===== src/rtl/room_state.sv =====
// Shared room and direction types for the adventure room FSM and its neighbours.
package room_state;

  typedef enum logic [2:0] {
    r_1 = 3'd0,  // cave (start)
    r_2 = 3'd1,  // tunnel
    r_3 = 3'd2,  // sword stash
    r_4 = 3'd3,  // river
    r_5 = 3'd4,  // dragon den
    r_6 = 3'd5,  // victory
    r_7 = 3'd6   // graveyard
  } room_state_type;

  // Values double as bit positions in the packed button vector.
  typedef enum logic [1:0] {
    DIR_N = 2'd0,
    DIR_S = 2'd1,
    DIR_E = 2'd2,
    DIR_W = 2'd3
  } dir_type;

  localparam int         NUM_DIRS = 4;
  localparam logic [7:0] MOVE_MAX = 8'd255;

endpackage


===== src/rtl/room_machine_dir_edge.sv =====
// Button rising-edge detector; emits a pulse only when exactly one direction rose.
module dir_edge
  import room_state::*;
#(
  parameter int W = NUM_DIRS
) (
  input  logic         clk,
  input  logic         reset,
  input  logic [W-1:0] btn,
  output logic [W-1:0] pulse,
  output logic         valid
);

  logic [W-1:0] hist;
  logic [W-1:0] rise;

  // History clears in reset so a button held across reset release reads as a press.
  always_ff @(posedge clk) begin
    if (!reset) hist <= '0;
    else        hist <= btn;
  end

  for (genvar i = 0; i < W; i++) begin : g_rise
    assign rise[i] = btn[i] & ~hist[i];
  end

  assign valid = $onehot(rise);
  assign pulse = valid ? rise : '0;

endmodule


===== src/rtl/room_machine.sv =====
// Room FSM with accepted-move counter; win/dead are registered decodes of the room.
module room_machine
  import room_state::*;
(
  input  logic           clk,
  input  logic           reset,
  input  logic           north,
  input  logic           south,
  input  logic           east,
  input  logic           west,
  input  logic           founded_sword,
  output room_state_type room,
  output logic           win,
  output logic           dead,
  output logic [7:0]     move_count
);

  logic [NUM_DIRS-1:0] btn;
  logic [NUM_DIRS-1:0] pulse;
  logic                valid;
  room_state_type      room_next;
  logic                move;

  assign btn = {west, east, south, north};

  dir_edge #(.W(NUM_DIRS)) u_dir_edge (
    .clk   (clk),
    .reset (reset),
    .btn   (btn),
    .pulse (pulse),
    .valid (valid)
  );

  always_ff @(posedge clk) begin
    if (!reset) begin
      room       <= r_1;
      win        <= 1'b0;
      dead       <= 1'b0;
      move_count <= '0;
    end else begin
      room <= room_next;
      win  <= (room_next == r_6);
      dead <= (room_next == r_7);
      if (move && move_count != MOVE_MAX) move_count <= move_count + 8'd1;
    end
  end

  // pulse is already gated by valid, so at most one bit can be set here.
  always_comb begin
    room_next = room;
    move      = 1'b0;
    unique case (room)
      r_1: if (pulse[DIR_E]) begin room_next = r_2; move = 1'b1; end
      r_2: begin
        if (pulse[DIR_W])      begin room_next = r_1; move = 1'b1; end
        else if (pulse[DIR_S]) begin room_next = r_4; move = 1'b1; end
      end
      r_3: if (pulse[DIR_E]) begin room_next = r_4; move = 1'b1; end
      r_4: begin
        if (pulse[DIR_N])      begin room_next = r_2; move = 1'b1; end
        else if (pulse[DIR_W]) begin room_next = r_3; move = 1'b1; end
        else if (pulse[DIR_E]) begin room_next = r_5; move = 1'b1; end
      end
      // Dragon den resolves in one cycle and is not a player move.
      r_5: room_next = founded_sword ? r_6 : r_7;
      r_6, r_7: room_next = room;
      default: room_next = r_1;
    endcase
  end

endmodule

===== config.mk =====
export PLATFORM = asap7
export DESIGN_NAME = room_machine
export DESIGN_NICKNAME = d
export VERILOG_FILES = /design/src/rtl/room_state.sv /design/src/rtl/room_machine_dir_edge.sv /design/src/rtl/room_machine.sv
export SDC_FILE = /design/constraint.sdc
export NUM_CORES = 1
export LEC_CHECK = 0
export BUFFER_PORTS_ARGS = -buffer_cell BUFx4_ASAP7_75t_R
export CORE_ASPECT_RATIO = 0.8
export CORE_MARGIN = 1
export CORE_UTILIZATION = 50
export CORNER = WC
export DETAILED_ROUTE_END_ITERATION = 6
export PLACE_DENSITY = 0.77
export SYNTH_ARGS = -nofsm -noshare
export SYNTH_HDL_FRONTEND = slang
export SYNTH_HIERARCHICAL = 1
export SYNTH_MINIMUM_KEEP_SIZE = 0
export SYNTH_SLANG_ARGS = --single-unit

===== constraint.sdc =====
# times in ps, capacitances in fF
create_clock -name clk -period 620 [get_ports clk]
set_input_delay 62 -clock clk [delete_from_list [all_inputs] [get_ports clk]]
set_output_delay 62 -clock clk [all_outputs]
set_load 2 [all_outputs]

# == Word-level counts from Yosys, hierarchy flattened ==
# Index checks and enable logic that the tools add are counted.
# classes
muxes,16
bitwise,8
reduce_logical,4
n_eq_ne,10
addsub,4
# ops
operator,count
two-way mux 3 bit,7
one-hot mux 3 bit (6 select lines),1
"equality test 3 bit, second input constant",5
"adder 8 x 1 -> 8 bit, second input constant",1
"!= test 8 bit, second input constant",1
"equality test 3 x 1 -> 1 bit, second input constant",2
"equality test 3 x 2 -> 1 bit, second input constant",2
two-way mux 1 bit,5
adder 1 x 1 -> 2 bit,2
bitwise AND 1 bit,4
two-way mux 4 bit,1
inverter 1 bit,4
OR reduction 2 bit,2
adder 3 bit,1
logical NOT 3 bit,1
one-hot mux 1 bit (3 select lines),1
two-way mux 2 bit,1
logical AND 1 bit,1
# word_totals
word_cells,47
reg_bits,17
out_inout_bits,13

# == Depth between registers and ports, before layout ==
# Gate-level depths: netlist of the first run.
# depth
word_depth,11
depth_mapped,9
ltp_nobuf,8

# == Cells and area by module ==
# Netlist of the first run, hierarchy kept.
# by_module_without_submodules
mod,cells_each,area_each_um2,instances
room_machine,86,10.002,1
dir_edge,19,3.280,1

# == Worst setup path after synthesis of the first run ==
# OpenSTA, ideal clock, no wires.
# synth_timing
path_kind,flip-flop to flip-flop
from,register u_dir_edge.hist[0]
to,register move_count[2]
required_time_ps,593.1
path_stages_with_launch,10
setup_ps,26.9
t_arrival_ps,419.4
slack_ps,173.7
cell_sequence,DFFHQNx1 > NAND2x1 > AND2x2 > AND4x2 > AND3x1 > AO21x2 > OA21x2 > AO21x1 > OA211x2 > BUFx6f
# synth_via
elab_chain_cells,11
elab_cells_between_ends,13
cone_classes,add/sub (2); eq/ne (1); mux (7); bitwise (2); reduce/logical (1)
# synth_rtl
item,line,rtl
start: declaration,room_machine_dir_edge.sv:14,logic [W-1:0] hist;
start signal: assignment,room_machine_dir_edge.sv:20,else hist <= btn;
inverter 1 bit *,room_machine_dir_edge.sv:24,assign rise[i] = btn[i] & ~hist[i];
bitwise AND 1 bit *,room_machine_dir_edge.sv:24,
adder 1 x 1 -> 2 bit (not written as such) *,room_machine_dir_edge.sv:27,assign valid = $onehot(rise);
adder 3 bit (not written as such) *,room_machine_dir_edge.sv:27,
equality test 3 x 1 -> 1 bit *,room_machine_dir_edge.sv:27,
two-way mux 4 bit *,room_machine_dir_edge.sv:28,assign pulse = valid ? rise : '0;
named net pulse[2],room_machine.sv:19,logic [NUM_DIRS-1:0] pulse;
two-way mux 1 bit *,"room_machine.sv:53, room_machine.sv:58, room_machine.sv:62",
two-way mux 1 bit,room_machine.sv:61,else if (pulse[DIR_W]) begin room_next = r_3; move = 1'b1; end
two-way mux 1 bit,room_machine.sv:60,if (pulse[DIR_N]) begin room_next = r_2; move = 1'b1; end
one-hot mux 1 bit (3 select lines) *,room_machine.sv:52,unique case (room)
logical AND 1 bit *,room_machine.sv:44,if (move && move_count != MOVE_MAX) move_count <= move_count + 8'd1;
end signal: assignment,room_machine.sv:44,
end: declaration,room_machine.sv:15,output logic [7:0] move_count
# The timed path passes the listed nets; every way through them passes the cells marked *.
# A chain may end at the register's enable or synchronous reset.

# == Final worst setup path of the first run ==
# layout_timing
from,register u_dir_edge.hist[0]
to,register move_count[5]
# layout_via
elab_cells_between_ends,13
cone_classes,add/sub (2); eq/ne (1); mux (7); bitwise (2); reduce/logical (1)
# layout_rtl
item,line
inverter 1 bit *,room_machine_dir_edge.sv:24
bitwise AND 1 bit *,room_machine_dir_edge.sv:24
adder 1 x 1 -> 2 bit (not written as such) *,room_machine_dir_edge.sv:27
adder 3 bit (not written as such) *,room_machine_dir_edge.sv:27
equality test 3 x 1 -> 1 bit *,room_machine_dir_edge.sv:27
two-way mux 4 bit *,room_machine_dir_edge.sv:28
named net pulse[3],room_machine.sv:19
two-way mux 1 bit,room_machine.sv:61
two-way mux 1 bit,room_machine.sv:60
one-hot mux 1 bit (3 select lines) *,room_machine.sv:52
logical AND 1 bit *,room_machine.sv:44
# Marks and branches as above.

==> qor.txt, run 1 <==
CP bufs+invs = 0
RSZ-0062 raised after global routing = no
Hold Path Class = primary input to flop
post-route ant nets = 0
internal power = 0.0341 mW
DP Area = 15.3 um2
launch point of the worst path = u_dir_edge/hist[0]$_SDFF_PN0_
Net Sw Power = 0.0109 mW
Slew @ Worst Pin = 95.2 ps
setup violation total in the final timing report = 0
Switching Fraction = 24.1%
family with the most delay on the worst path = simple AND/OR/NAND/NOR gates
Net Count, Synth = 110
Rel. slew slack = 70.2%
worst endpoint required time = 665 ps
DP HPWL = 161 um
CP cell instances = NAND2x1, AND2x2, AND4x2, OR3x1, AND3x1, OA21x2, AND5x1, AO21x1
Die ar. = 50.2 um2
Post-Synthesis Cells = 103
CTS tree = built
layout cell share with drive strength beyond 1 = 40.2%
combinational share of power = 13.4%
R2R Setup Slk = 158 ps
num rows = 16
Leak Pwr = 221 nW
CTS buffer count = 3
CP endpoint = move_count[5]$_SDFFE_PN0P_
Ys Warns = 33
PD cells = 2890 nW/um2
final hold vios = 0
fin area = 15.6 um2
r2r worst-path depth = 8
setup repair bufs after CTS = 0
routability cong. = 0.496
Max-cap violations = 0
H-tree Lvls = 1
Peak VDD IR = 2.09 mV
Post-Syn Area = 12.9 um2
Slew Limit Fails = 0
nature of the critical path startpoint = flop
wire per inst = 1.31 um
Layout Nets = 130
vias per cell = 5.95
FF-to-FF Start = u_dir_edge/hist[0]$_SDFF_PN0_
Starting DRT DRC Count = 18
Die Y = 6.54 um
clk root buf = BUFx2
Arrival @ worst endpoint = 507 ps
post_cts resized = 0
first-pass GRT wire length = 355 um
starting density of the core = 53.1%
Achievable Freq = 2160 MHz
DRT M2 WL = 80 um
vias in the first global route = 912
largest net degree at the start of global routing = 19
clock share of power = 27.7%
I/O pin cnt = 20
Final Cycle Share = 74.5%
clk_skew = 5.21 ps
most frequent cells in the layout = BUFx4 (19), INVx1 (18), DFFHQNx1 (17)
cell count along the critical path = 8
CTS max path bufs = 2
via count = 916
Filler Cell Count = 132
TNS Setup = 0 ps
highest net fanout along the worst path = 6
DRC violations left = 0
GRT overflow = 0
worst r2r dst = move_count[5]$_SDFFE_PN0P_
Critical-path top delay cell = DFFHQNx1
ant diodes = 0
M3 Wirelength = 95 um
core area = 24.3 um2
Total GRT Usage = 5.45%
First-pass DRT Iterations = 2
element type at the critical path end = flop
clock latency on the worst-skew pair = 64 ps
Post-CTS Hold Buffers = 0
WL final = 201 um
chip width = 7.68 um
fin crit period = 462 ps
most common cell after layout, fill and taps aside = BUFx4
Flop pwr share = 58.9%
Avg Cell Area, Syn = 0.125 um2
max incr delay on CP = 97 ps
DR WL M4 = 18 um
Crit Path Class = flop to flop
Port Buffers = 19
clock-pin slew on the worst setup and hold paths = 44 ps
layout overhead on the synthesized area = 21.2%
outcome = complete, no violations
CTS Sinks = 17
-- state kept, by name (all words and copies together), names as in the netlist --
name             flops
win                  1
u_dir_edge/hist      4
move_count           8
room                 3
dead                 1
-- how the worst min path moves through the flow --
stage | startpoint | endpoint | slack (ps) | depth (start not counted)
2_1_floorplan | reset | u_dir_edge/hist[0]$_SDFF_PN0_ | 72 | 1
3_3_place_gp | move_count[7]$_SDFFE_PN0P_ | move_count[7]$_SDFFE_PN0P_ | 84 | 1
3_5_place_dp | move_count[7]$_SDFFE_PN0P_ | move_count[7]$_SDFFE_PN0P_ | 85 | 1
4_1_cts | founded_sword | dead$_SDFF_PN0_ | 34 | 3
5_1_grt | founded_sword | dead$_SDFF_PN0_ | 30 | 3
6_report | founded_sword | dead$_SDFF_PN0_ | 35 | 3
-- power by group through the flow --
stage	Combinational, mW	Sequential, mW	Clock (mW)
2_1_floorplan	0.00414	0.0276	0
3_3_place_gp	0.00596	0.0277	0
3_5_place_dp	0.00604	0.0277	0
4_1_cts	0.00605	0.0266	0.0128
5_1_grt	0.00630	0.0266	0.0138
6_report	0.00604	0.0266	0.0125
-- metal layers --
| layer | up-vias | global-route usage, % | share of wire (%) |
|---|---|---|---|
| M1 | 389 | - | - |
| M2 | 474 | 10.9 | 40 |
| M3 | 40 | 10.7 | 47 |
| M4 | 13 | 3.49 | 9.0 |
| M5 | 0 | 1.56 | 3.5 |
| M6 | 0 | 0 | 0 |
| M7 | - | 0 | 0 |
-- worst min-delay path, stage by stage --
cell and delay, ps:
BUFx4 28, NAND2x1 11, AND4x1 24
-- stage by stage --
stage | hold WS [ps] | util, % | setup WS [ps] | std cells | power, mW
floorplan | 71.6 | - | 178 | 103 | 0.0317
global route | 30.3 | 64.4 | 146 | 154 | 0.0468
global placement | 84.2 | 63.2 | 165 | 150 | 0.0336
finish | 35.4 | 64.4 | 158 | 154 | 0.0452
CTS | 34.2 | 64.4 | 157 | 154 | 0.0455
detailed placement | 85.3 | 63.2 | 158 | 150 | 0.0337
-- layout make-up --
type	count	area [um2]	share of cell area, %
repair buffers	19	1.94	12.4
well taps	32	0.933	5.98
multi-input cells	63	6.65	42.6
clock buffers	4	0.292	1.87
inverters	19	0.846	5.42
flip-flops and latches	17	4.96	31.7
No activity file was read; power rests on OpenSTA's default activity.
==> run 2, diff against run 1 <==
ABC_AREA = 1   (was default)
PLACE_DENSITY = 0.76   (was 0.77)
clock period = 476 ps   (was 620 ps; I/O delays follow)
==> run 2 against run 1 <==
First-iteration DRC count decreased by 89%. Power is 48% higher. Wire length is 25% higher. Register-to-register slack lost 98 ps. Via count is 20% higher. Die area is 15% higher. Combinational power grew 53%. Global-route usage rose by 0.47 points. Largest power group unchanged.
==> qor.txt, run 2 <==
layout cell share with drive strength beyond 1 = 36.0%
vias per cell = 5.90
final hold vios = 0
Post-CTS Hold Buffers = 0
CP cell instances = NAND2x2, AND4x2, NAND2x1, NOR2x1, NOR2x1, AOI21x1, NAND2x1, AOI21x1
Achievable Freq = 2400 MHz
Peak VDD IR = 0.728 mV
Post-Syn Area = 15.6 um2
DRC violations left = 0
largest net degree at the start of global routing = 11
Total GRT Usage = 5.92%
fin worst setup slack = 59.5 ps
element type at the critical path end = flop
CTS buffer count = 3
num rows = 18
Leak Pwr = 262 nW
chip width = 8.25 um
Final Util = 63.0%
fin area = 19.0 um2
GRT overflow = 0
Ys Warns = 33
placed cell count = 182
most flop-heavy register = move_count
Slew @ Worst Pin = 171 ps
Final Cycle Share = 87.5%
Final Non-Filler Cells = 186
TNS Setup = 0 ps
worst endpoint required time = 522 ps
Slew Limit Fails = 0
First-pass DRT Iterations = 2
max incr delay on CP = 95 ps
via count = 1,097
post-route ant nets = 0
Net Count, Synth = 134
Die ar. = 57.7 um2
DP Area = 18.6 um2
post_cts resized = 0
launch point of the worst path = u_dir_edge/hist[1]$_SDFF_PN0_
Die Y = 7.00 um
CP endpoint = move_count[5]$_SDFFE_PN0P_
Filler Cell Count = 161
hold depth = 2
wire per inst = 1.35 um
fin crit period = 416 ps
max reg flops = 8
CTS tree = built
routability cong. = 0.475
CTS max path bufs = 2
Rel. slew slack = 46.4%
outcome = complete, no violations
starting density of the core = 51.7%
Layout Nets = 158
nature of the critical path startpoint = flop
setup violation total in the final timing report = 0
first-pass GRT wire length = 431 um
R2R Setup Slk = 60 ps
most frequent cells in the layout = INVx1 (22), BUFx4 (19), DFFHQNx1 (17)
worst r2r dst = move_count[5]$_SDFFE_PN0P_
setup repair bufs after CTS = 0
clk_skew = 7.00 ps
min-delay src = west
CTS Sinks = 17
area of the multi-input gates = 9.55 um2
clk root buf = BUFx2
Starting DRT DRC Count = 2
H-tree Lvls = 1
RSZ-0062 raised after global routing = no
FF-to-FF Start = u_dir_edge/hist[1]$_SDFF_PN0_
Sequential Area = 4.96 um2
WL final = 251 um
layout overhead on the synthesized area = 21.9%
vias in the first global route = 1,027
Post-Synthesis Cells = 127
Arrival @ worst endpoint = 462 ps
most common cell after layout, fill and taps aside = INVx1
PD cells = 3510 nW/um2
Hold Path Class = primary input to flop
Largest regs = move_count: 8 flops, u_dir_edge/hist: 4 flops, room: 3 flops
Crit Path Class = flop to flop
ant diodes = 0
I/O pin cnt = 20
clock-pin slew on the worst setup and hold paths = 51 ps
Max-cap violations = 0
clock latency on the worst-skew pair = 68 ps
DP HPWL = 211 um
Critical-path top delay cell = DFFHQNx1
post-place setup slack = 66.3 ps
Port Buffers = 19
highest net fanout along the worst path = 7
r2r worst-path depth = 8
Avg Cell Area, Syn = 0.123 um2
core area = 30.2 um2
==> run 2: worst max-delay path, delay by kind of cell, from the launching register on <==
family,cells,cell delay [ps]
flops,1,95
compound gates,2,86
simple gates,6,212
==> run 2: report_power, final <==
group / internal (mW) / total [mW] / switching [mW] / leakage [nW]
clock: 0.0120 / 0.0230 / 0.0110 / 7.07
combinational: 0.00387 / 0.00927 / 0.00519 / 210
sequential: 0.0337 / 0.0345 / 0.000788 / 44.3
total: 0.0495 / 0.0668 / 0.0170 / 262
==> run 2: area by class of cell <==
| cell class | instances | area share, % |
|---|---|---|
| clock buffer | 4 | 2.22 |
| inverter | 23 | 5.37 |
| multi-input combinational | 86 | 50.2 |
| sequential | 17 | 26.1 |
| tap | 36 | 5.52 |
| timing repair buffer | 20 | 10.6 |
==> run 2: layer usage <==
layer / up-vias / GRT usage (%) / wire (um)
M1: 449 / - / -
M2: 572 / 14.0 / 113
M3: 63 / 10.1 / 108
M4: 13 / 3.03 / 21
M5: 0 / 2.13 / 8
M6: 0 / 0 / 0
M7: - / 0 / 0
==> run 2: through the flow <==
stage	power, mW	hold slack (ps)
CTS	0.0672	15.6
detailed placement	0.0452	88.4
global route	0.0688	9.97
floorplan	0.0425	52.6
finish	0.0668	17.4
global placement	0.0451	85.9
==> run 2: worst min-delay path by stage <==
stage / end / slack (ps)
final: u_dir_edge/hist[3]$_SDFF_PN0_ / 17
after global routing: u_dir_edge/hist[3]$_SDFF_PN0_ / 10
after CTS: u_dir_edge/hist[3]$_SDFF_PN0_ / 16
after detailed placement: move_count[7]$_SDFFE_PN0P_ / 88
after global placement: move_count[7]$_SDFFE_PN0P_ / 86
after floorplan: room[2]$_SDFF_PN0_ / 53
==> run 3, diff against run 2 <==
clock period = 415 ps   (was 476 ps; I/O delays follow)
==> run 3 against run 2 <==
Non-clock buffer count increased by 3. Die area unchanged. Worst hold slack got worse by 5.3 ps. Critical endpoint is now move_count[2]$_SDFFE_PN0P_. Cell area rose by 1.6%. Clock-buffer cell count unchanged. Largest cell class unchanged. Sequential power grew 15%. Largest power group unchanged. Clock power is 13% higher. Critical path depth increased by 1.
==> qor.txt, run 3 (synthesis results as in run 2) <==
vias per cell = 5.62
Die ar. = 57.7 um2
Peak VDD IR = 1.08 mV
Die Y = 7.00 um
Final Cycle Share = 96.2%
largest net degree at the start of global routing = 11
via count = 1,063
total power = 0.0766 mW
layout cell share with drive strength beyond 1 = 37.3%
clock-pin slew on the worst setup and hold paths = 50 ps
Hold Path Class = primary input to flop
Slew Limit Fails = 0
core area = 30.2 um2
Slew @ Worst Pin = 175 ps
fin area = 19.3 um2
post-route ant nets = 0
Achievable Freq = 2510 MHz
max reg flops = 8
element type at the critical path end = flop
routing usage on M4 = 3.39%
DP HPWL = 205 um
Total GRT Usage = 5.77%
clock share of power = 33.8%
RSZ-0062 raised after global routing = no
TNS Setup = 0 ps
PD cells = 3970 nW/um2
GRT overflow = 0
Layout Nets = 161
Switching Fraction = 25.0%
clk root buf = BUFx2
layout overhead on the synthesized area = 23.8%
CTS max path bufs = 2
most flop-heavy register = move_count
DP Area = 18.7 um2
Final Non-Filler Cells = 189
outcome = complete, no violations
M3 Usage GRT = 9.95%
first-pass GRT wire length = 420 um
fin crit period = 399 ps
combinational share of power = 14.5%
most common cell after layout, fill and taps aside = INVx1
WL final = 244 um
CTS Sinks = 17
placed cell count = 183
highest net fanout along the worst path = 5
First-pass DRT Iterations = 2
Arrival @ worst endpoint = 441 ps
setup violation total in the final timing report = 0
M2 usage = 13.2%
clk_skew = 7.70 ps
Max-cap violations = 0
Flop pwr share = 51.7%
Net Sw Power = 0.0191 mW
nature of the critical path startpoint = flop
most frequent cells in the layout = INVx1 (22), BUFx4 (19), DFFHQNx1 (17)
hold slack final = 12.1 ps
chip width = 8.25 um
Starting DRT DRC Count = 10
Leak Pwr = 272 nW
routability cong. = 0.481
ant diodes = 0
I/O pin cnt = 20
clock latency on the worst-skew pair = 68 ps
CTS buffer count = 3
worst endpoint required time = 457 ps
Largest regs = move_count: 8 flops, u_dir_edge/hist: 4 flops, room: 3 flops
DRC violations left = 0
Rel. slew slack = 45.3%
wire per inst = 1.29 um
H-tree Lvls = 1
final hold vios = 0
post_cts resized = 0
Crit Path Class = flop to flop
vias in the first global route = 1,004
busiest grt layer = M2
CTS tree = built
Port Buffers = 19
starting density of the core = 51.7%
num rows = 18
internal power = 0.0572 mW
## run 3: cell type report
class                           count  area (um2)
Tap cell                           36        1.05
Inverter                           23        1.02
Multi-Input combinational cell     86        9.55
Fill cell                         161        10.9
Timing Repair Buffer               23        2.32
Sequential cell                    17        4.96
Clock buffer                        4       0.423
## run 3: power groups by stage
stage	sequential [mW]	clock, mW	combinational, mW
floorplan	0.0412	0	0.00748
global placement	0.0412	0	0.0104
detailed placement	0.0413	0	0.0105
CTS	0.0396	0.0264	0.0111
global route	0.0397	0.0273	0.0116
finish	0.0396	0.0259	0.0111
## run 3: final timing paths
| kind | startpoint | end | slack [ps] | cells after the start |
|---|---|---|---|---|
| worst min-delay path | west | u_dir_edge/hist[3]$_SDFF_PN0_ | 12 | 2 |
| worst max-delay path | u_dir_edge/hist[3]$_SDFF_PN0_ | move_count[2]$_SDFFE_PN0P_ | 16 | 9 |
| worst min register to register | move_count[7]$_SDFFE_PN0P_ | move_count[7]$_SDFFE_PN0P_ | 88 | 1 |
| worst max register to register | u_dir_edge/hist[3]$_SDFF_PN0_ | move_count[2]$_SDFFE_PN0P_ | 16 | 9 |
## run 3: through the flow
step / utilization [%] / setup slack (ps)
floorplan: - / 32.7
global placement: 61.8 / 17.2
detailed placement: 61.8 / 9.21
CTS: 64.0 / 17.6
global route: 64.0 / 3.28
finish: 64.0 / 15.8
## run 3: layer usage
layer | wire length (um) | part of all wire, % | vias to the layer above
M3 | 99 | 41 | 54
M2 | 107 | 44 | 540
M7 | 0 | 0 | -
M6 | 0 | 0 | 0
M1 | - | - | 455
M4 | 27 | 11 | 14
M5 | 8 | 3.3 | 0
## run 3: what timing repair did
item,in CTS,in global routing
setup buffers,2,0
endpoints found under the setup margin,3,0
hold buffers,0,0
## run 3: critical path: stages, from the launching register on
cell	delay, ps
DFFHQNx1	95
NAND2x2	33
AND4x2	64
NAND2x1	25
NOR2x1	28
NOR2x1	30
AOI21x1	28
BUFx6f	37
NAND2x1	15
AOI21x1	17
